## config.mk

```make
export PLATFORM = ihp-sg13g2
export DESIGN_NAME = register_file
export DESIGN_NICKNAME = d
export VERILOG_FILES = /design/src/rtl/register_file.sv
export SDC_FILE = /design/constraint.sdc
export NUM_CORES = 1
export LEC_CHECK = 0
export ABC_CLOCK_PERIOD_IN_PS = 9800
export BUFFER_PORTS_ARGS = -buffer_cell sg13g2_buf_4
export CORE_AREA = 25 25 252 255
export DETAILED_ROUTE_END_ITERATION = 8
export DIE_AREA = 0 0 277 280
export GPL_TIMING_DRIVEN = 0
export PLACE_DENSITY = 0.68
export SETUP_SLACK_MARGIN = 0.3
export SLEW_MARGIN = 0
export SYNTH_ARGS = -nofsm -noshare
export SYNTH_HDL_FRONTEND = slang
export SYNTH_SLANG_ARGS = --single-unit
```

## constraint.sdc

```tcl
create_clock -name clk -period 9.8 [get_ports clk]
set_input_delay 0.49 -clock clk [delete_from_list [all_inputs] [get_ports clk]]
set_output_delay 0.49 -clock clk [all_outputs]
set_load 0.03 [all_outputs]
```

## src/rtl/register_file.sv

```systemverilog
// register_file: 2**ADDR_WIDTH x DATA_WIDTH general-purpose registers for the
// CPU datapath. One synchronous write port and two asynchronous read ports
// feed the ALU operand paths. An optional bypass forwards in-flight write
// data to a read port that addresses the register being written.
`timescale 1ns/1ps

module register_file #(
    parameter int DATA_WIDTH   = 16,
    parameter int ADDR_WIDTH   = 4,
    parameter bit WRITE_BYPASS = 1'b0
) (
    input  logic                  clk,
    input  logic                  rst,
    input  logic                  reg_write_en,
    input  logic [ADDR_WIDTH-1:0] reg_write_dest,
    input  logic [DATA_WIDTH-1:0] reg_write_data,
    input  logic [ADDR_WIDTH-1:0] reg_read_addr_1,
    output logic [DATA_WIDTH-1:0] reg_read_data_1,
    input  logic [ADDR_WIDTH-1:0] reg_read_addr_2,
    output logic [DATA_WIDTH-1:0] reg_read_data_2
);

    localparam int NUM_REGS = 2 ** ADDR_WIDTH;

    logic [DATA_WIDTH-1:0] regs_q [NUM_REGS];
    logic [DATA_WIDTH-1:0] regs_d [NUM_REGS];

    // Next-state contents: only the addressed register takes the write data.
    always_comb begin
        for (int i = 0; i < NUM_REGS; i++) begin
            regs_d[i] = regs_q[i];
        end
        if (reg_write_en) begin
            regs_d[reg_write_dest] = reg_write_data;
        end
    end

    // Storage; reset clears everything at once and wins over a same-cycle write.
    always_ff @(posedge clk or posedge rst) begin
        if (rst) begin
            for (int i = 0; i < NUM_REGS; i++) begin
                regs_q[i] <= '0;
            end
        end else begin
            for (int i = 0; i < NUM_REGS; i++) begin
                regs_q[i] <= regs_d[i];
            end
        end
    end

    // Read port 1: combinational lookup, with optional forwarding of write data.
    always_comb begin
        reg_read_data_1 = regs_q[reg_read_addr_1];
        if (WRITE_BYPASS && !rst && reg_write_en && (reg_write_dest == reg_read_addr_1)) begin
            reg_read_data_1 = reg_write_data;
        end
    end

    // Read port 2: identical to port 1, fully independent address.
    always_comb begin
        reg_read_data_2 = regs_q[reg_read_addr_2];
        if (WRITE_BYPASS && !rst && reg_write_en && (reg_write_dest == reg_read_addr_2)) begin
            reg_read_data_2 = reg_write_data;
        end
    end

endmodule

```

==> results of run 1 <==
## cells by family (layout without fill, tap and decap cells)
| family | Yosys count | count (layout) | share of synthesized area (%) |
|---|---|---|---|
| flip-flops | 256 | 256 | 50.4 |
| buffers and inverters | 110 | 302 | 6.34 |
| AND/OR/NAND/NOR | 63 | 63 | 2.14 |
| AO/OA/AOI/OAI | 64 | 64 | 2.79 |
| multiplexers | 384 | 384 | 38.3 |
## layer usage
layer | vias to the layer above | wire length, um
Metal5 | - | 13
Metal3 | 178 | 25600
Metal2 | 4144 | 27700
Metal1 | 4125 | -
Metal4 | 2 | 2050
## Yosys cell counts
| library cell | number | area share, % |
|---|---|---|
| mux2_2 | 12 | 0.96 |
| and2_1 | 2 | 0.073 |
| nor3_1 | 3 | 0.11 |
| nand2b_1 | 1 | 0.036 |
| inv_1 | 1 | 0.022 |
| buf_8 | 24 | 2.3 |
| nor3_2 | 3 | 0.20 |
| nor2b_1 | 4 | 0.15 |
| nor4_1 | 1 | 0.044 |
| mux2_1 | 244 | 18 |
| nand2_1 | 33 | 0.96 |
| buf_16 | 7 | 1.3 |
| nand3b_1 | 2 | 0.10 |
| dfrbpq_1 | 256 | 50 |
| buf_1 | 58 | 1.7 |
| nor2_1 | 11 | 0.32 |
| buf_4 | 16 | 0.93 |
| mux4_1 | 128 | 20 |
| nand2b_2 | 2 | 0.12 |
| nand3_1 | 1 | 0.036 |
| a22oi_1 | 64 | 2.8 |
| buf_2 | 4 | 0.15 |
## cell type report
class / count / area, sq um
fillers: 2520 / 23400
repair buffers: 151 / 1380
clock buffers: 41 / 1660
flip-flops and latches: 256 / 12500
multi-input cells: 511 / 10800
plain buffers: 109 / 1570
inverters: 1 / 5.44
## report_power, final
part | switching, mW | internal, mW
Combinational | 0.198 | 0.298
Sequential | 0.118 | 1.72
Clock | 0.303 | 0.541
## through the flow
| step | util, % | power, mW | hold slack (ns) |
|---|---|---|---|
| floorplan | - | 2.19 | 0.308 |
| global placement | 49.5 | 2.35 | 0.318 |
| detailed placement | 51.1 | 2.34 | 0.321 |
| CTS | 54.4 | 3.18 | 0.329 |
| global route | 54.4 | 3.26 | 0.336 |
| finish | 54.4 | 3.18 | 0.327 |
## critical path, cell delays in order
cell and delay (ns):
buf_4 0.10, buf_1 0.29, buf_4 0.22, buf_1 0.42, mux4_1 0.35, a22oi_1 0.19
nand2_1 0.19, buf_4 0.15
## worst paths after layout
kind | startpoint | end | slack (ns) | depth (start not counted)
max in group asynchronous | rst | regs_q[119]$_DFFE_PP0P_ | 8.07 | 7
min in group asynchronous | rst | regs_q[232]$_DFFE_PP0P_ | 0.91 | 4
hold reg to reg | regs_q[73]$_DFFE_PP0P_ | regs_q[73]$_DFFE_PP0P_ | 0.33 | 1
setup / recovery | reg_read_addr_2[2] | reg_read_data_2[6] | 6.91 | 8
setup reg to reg | regs_q[99]$_DFFE_PP0P_ | regs_q[99]$_DFFE_PP0P_ | 9.35 | 1
hold / removal | regs_q[73]$_DFFE_PP0P_ | regs_q[73]$_DFFE_PP0P_ | 0.33 | 1
==> metrics.cfg, run 1 <==
[die]
io_pins = 63
tapCellCount = 0
die_area_sq_um = 77600
die_y_um = 280
die_w_um = 277
rows = 60
coreArea_sq_um = 51400
initial_core_util_pct = 48.4

[outcome]
run_status = finished, final reports clean

[critical_path]
cp.arrival_ns = 2.40
cp_max_fo = 8
worstSetupPathType = in -> out
cp.required_ns = 9.31
crit_path_start_kind = primary input
worst_setup_path_end_kind = primary output

[timing]
drv_fanout = 0
rsz0062_at_grt = false
setup_violations = 0
maxSlewHeadroom_pct = 78.4
fmax_mhz = 346
finalSetupTns_ns = 0
final-max-slew-violation-count = 0
finClkSkew_ns = 0
layout_min_cycle_time_ns = 2.89
worst_pin_slew_ns = 0.543
period_share_pct = 29.5
hold_violations = 0
setup_ws_ns = 6.91

[global_route]
grt_pass1_wl_mm = 78.6
grt_max_degree = 9
use_metal3_pct = 15.3
first_global_vias = 9080
metal2_usage_pct = 22.2
grt-ovfl-total = 0
antenna_found_initial = 0
grt_busiest_layer = Metal2
use_metal4_pct = 0.398
grt_use_total_pct = 9.28

[route]
postRouteAntennaNets = 0
route.detailed.drc = 0
vias = 8449
finalWirelength_mm = 55.4
wl_per_cell_um = 51.8
drt_iter0_drc = 517
vias_per_cell = 7.90
drt_pass1_iterations = 4

[cells_and_area]
reg.largest.list = regs_q (256)
top_register = regs_q
area_growth_pct = 12.2
design_area_sq_um = 27900
largest_reg_flops = 256
stdcell_count = 1069
final_common_cell = dfrbpq_1
nets = 1102
final_cell_mix = 256 x dfrbpq_1, 244 x mux2_1, 170 x buf_1, 128 x mux4_1, 64 x a22oi_1
diodes = 0
drive_above_1_share_pct = 13.8

[clock_network]
clk_latency_ns = 0.29
h-tree-depth = 3
hold_buffers = 0
cts_buffer_depth = 3
cts_tree = done
postCtsSetupBuffers = 0
postCtsResizedCells = 0
cts_made_buffers = 41
root_buffer = buf_8
clkSinkCount = 256
path_clk_slew_ns = 0.02

[placed_design]
place.gp.congestion = 0.504
place.detailed.hpwl_mm = 42.1
dp_worst_setup_slack_ns = 6.90
placed_cells = 1028
dpl_cell_area_sq_um = 26300
port_buffers = 39

[hold_path]
hp-class = reg -> reg

[power_and_ir_drop]
ir_drop_mv = 1.24
power_leakage_nw = 1710
power_per_cell_area_nw_per_um2 = 114

[synth]
synth_cell_types = 22
syn-num-nets = 908
ys_seq_elements = 256
syn_avg_cell_area_sq_um = 28.4
postSynthCellCount = 877
synth_area_sq_um = 24900
ys_seq_area_share_pct = 50.4
yosysWarningCount = 1

[run]
maxCapViolCount = 0

Note: power is estimated with default switching activity, not from simulation.
==> run 2: changes to the inputs <==
--- a/config.mk
+++ b/config.mk
@@ -5,13 +5,13 @@
 export SDC_FILE = /design/constraint.sdc
 export NUM_CORES = 1
 export LEC_CHECK = 0
-export ABC_CLOCK_PERIOD_IN_PS = 9800
+export ABC_CLOCK_PERIOD_IN_PS = 2500
 export BUFFER_PORTS_ARGS = -buffer_cell sg13g2_buf_4
 export CORE_AREA = 25 25 252 255
 export DETAILED_ROUTE_END_ITERATION = 8
 export DIE_AREA = 0 0 277 280
 export GPL_TIMING_DRIVEN = 0
-export PLACE_DENSITY = 0.68
+export PLACE_DENSITY = 0.71
 export SETUP_SLACK_MARGIN = 0.3
 export SLEW_MARGIN = 0
 export SYNTH_ARGS = -nofsm -noshare
==> constraint.sdc (replaced) <==
create_clock -name clk -period 2.5 [get_ports clk]
set_input_delay 0.125 -clock clk [delete_from_list [all_inputs] [get_ports clk]]
set_output_delay 0.125 -clock clk [all_outputs]
set_load 0.03 [all_outputs]
==> run 2 against run 1 <==
Power rose to 3.9 times the previous value. Highest routed layer unchanged. Critical endpoint is now reg_read_data_2[9]. Global-route usage is essentially flat. Final cell count barely moved. Count of clock-buffer cells in the layout unchanged. Critical path type unchanged. Worst setup slack got worse by 6.5 ns. Sequential power rose to 3.9 times the previous value. Die area did not move. Critical path depth unchanged. Worst hold slack lost 0.22 ns. Sequential share of layout area about the same. Utilization about the same. Clock skew unchanged.
==> metrics.cfg, run 2 (synthesis results as in run 1) <==
[outcome]
run_status = finished, final reports clean

[die]
rows = 60
tapCellCount = 0
die_area_sq_um = 77600
io_pins = 63
initial_core_util_pct = 48.4
die_w_um = 277
die_y_um = 280
coreArea_sq_um = 51400

[route]
vias = 8527
postRouteAntennaNets = 0
wl_per_cell_um = 51.8
drt_iter0_drc = 517
route.detailed.drc = 0
drt_pass1_iterations = 5
finalWirelength_mm = 55.3
vias_per_cell = 7.98

[clock_network]
cts_tree = done
root_buffer = buf_8
postCtsResizedCells = 0
cts_made_buffers = 41
clkSinkCount = 256
hold_buffers = 0
cts_buffer_depth = 3
postCtsSetupBuffers = 0
h-tree-depth = 3
clk_latency_ns = 0.29
path_clk_slew_ns = 0.03

[cells_and_area]
diodes = 0
largest_reg_flops = 256
final_util_pct = 54.4
reg.largest.list = regs_q (256)
nets = 1101
drive_above_1_share_pct = 14.2
design_area_sq_um = 27900
n_fill_cell = 2499
area_growth_pct = 12.2
final_common_cell = dfrbpq_1
top_register = regs_q
final_cell_mix = 256 x dfrbpq_1, 244 x mux2_1, 166 x buf_1, 128 x mux4_1, 64 x a22oi_1
multiInputGateArea_sq_um = 10800
seqCellArea_sq_um = 12500

[critical_path]
cp_max_fo = 8
r2r_start = regs_q[98]$_DFFE_PP0P_
reg2reg_to = regs_q[98]$_DFFE_PP0P_
cpMostUsedCell = buf_4
critPathLaunch = reg_read_addr_2[2]
critPathBufInv = 5
worstSetupPathType = in -> out
ff2ff_setup_slack_ns = 2.05
worst_setup_path_end_kind = primary output
path_delay_family = buffers and inverters
cp.required_ns = 2.38
reg2regPathDepth = 1
crit_chain = buf_4 -> buf_1 -> buf_4 -> buf_1 -> mux4_1 -> a22oi_1 -> nand2_1 -> buf_4
cp.arrival_ns = 2.02
crit_path_start_kind = primary input
cp_slowest_cell = buf_1
max_stage_delay_ns = 0.43

[power_and_ir_drop]
power_per_cell_area_nw_per_um2 = 446
ir_drop_mv = 7.69
switching_share_pct = 19.4
clkPwrFrac_pct = 26.5
intPower_mw = 10.0
power_leakage_nw = 1710
combPwrFrac_pct = 15.6
power_switching_mw = 2.42
seqPwrFrac_pct = 57.9

[hold_path]
min_from = reg_write_data[0]
whs_path_depth = 2
hp-class = in -> reg
hold_end = regs_q[32]$_DFFE_PP0P_

[placed_design]
place.gp.congestion = 0.500
dp_worst_setup_slack_ns = 0.348
place.detailed.hpwl_mm = 41.8
dpl_cell_area_sq_um = 26300
port_buffers = 39

[global_route]
grt_use_total_pct = 9.30
grt_pass1_wl_mm = 79.2
grt-ovfl-total = 0
first_global_vias = 9130
use_metal3_pct = 15.5
metal2_usage_pct = 22.3
use_metal4_pct = 0.0504
grt_busiest_layer = Metal2
antenna_found_initial = 0
grt_max_degree = 9

[timing]
setup_ws_ns = 0.359
finalSetupTns_ns = 0
timing.hold.ws_ns = 0.109
period_share_pct = 85.6
maxSlewHeadroom_pct = 78.3
layout_min_cycle_time_ns = 2.14
worst_pin_slew_ns = 0.544
finClkSkew_ns = 0
setup_violations = 0
final-max-slew-violation-count = 0
rsz0062_at_grt = false
drv_fanout = 0
hold_violations = 0
fmax_mhz = 467

[run]
maxCapViolCount = 0

-- run 2: cell count changes in the layout (fill, tap and decap cells not counted), sizes merged --
cell,before,now
buf,301,300
-- run 2: per-stage QoR --
| step | total power, mW | std cells |
|---|---|---|
| 6_report | 12.5 | 1068 |
| 5_1_grt | 12.8 | 1068 |
| 4_1_cts | 12.4 | 1068 |
| 3_5_place_dp | 9.17 | 1027 |
| 3_3_place_gp | 9.08 | 916 |
| 2_1_floorplan | 8.52 | 877 |
-- run 2: how the worst max path moves through the flow --
stage / slack [ns] / depth (start not counted) / endpoint
floorplan: 1.04 / 1 / regs_q[0]$_DFFE_PP0P_
global placement: 0.41 / 2 / regs_q[5]$_DFFE_PP0P_
detailed placement: 0.35 / 8 / reg_read_data_2[7]
CTS: 0.35 / 8 / reg_read_data_2[7]
global route: 0.32 / 8 / reg_read_data_2[9]
finish: 0.36 / 8 / reg_read_data_2[9]
-- run 2: cell type report --
class / instances / share of cell area (%)
clock buffer: 41 / 5.95
inverter: 1 / 0.0390
sequential: 256 / 44.9
timing repair buffer: 150 / 4.93
multi-input combinational: 511 / 38.6
buffer: 109 / 5.63
-- run 2: layer usage --
layer,vias up,routed length (um)
Metal5,-,127
Metal4,8,1170
Metal3,182,25700
Metal2,4216,28400
Metal1,4121,-
-- run 2: power groups by stage --
stage / clock, mW / sequential, mW / combinational, mW
floorplan: 0 / 7.08 / 1.44
global placement: 0 / 7.22 / 1.86
detailed placement: 0 / 7.23 / 1.94
CTS: 3.30 / 7.20 / 1.95
global route: 3.45 / 7.28 / 2.08
finish: 3.30 / 7.21 / 1.95
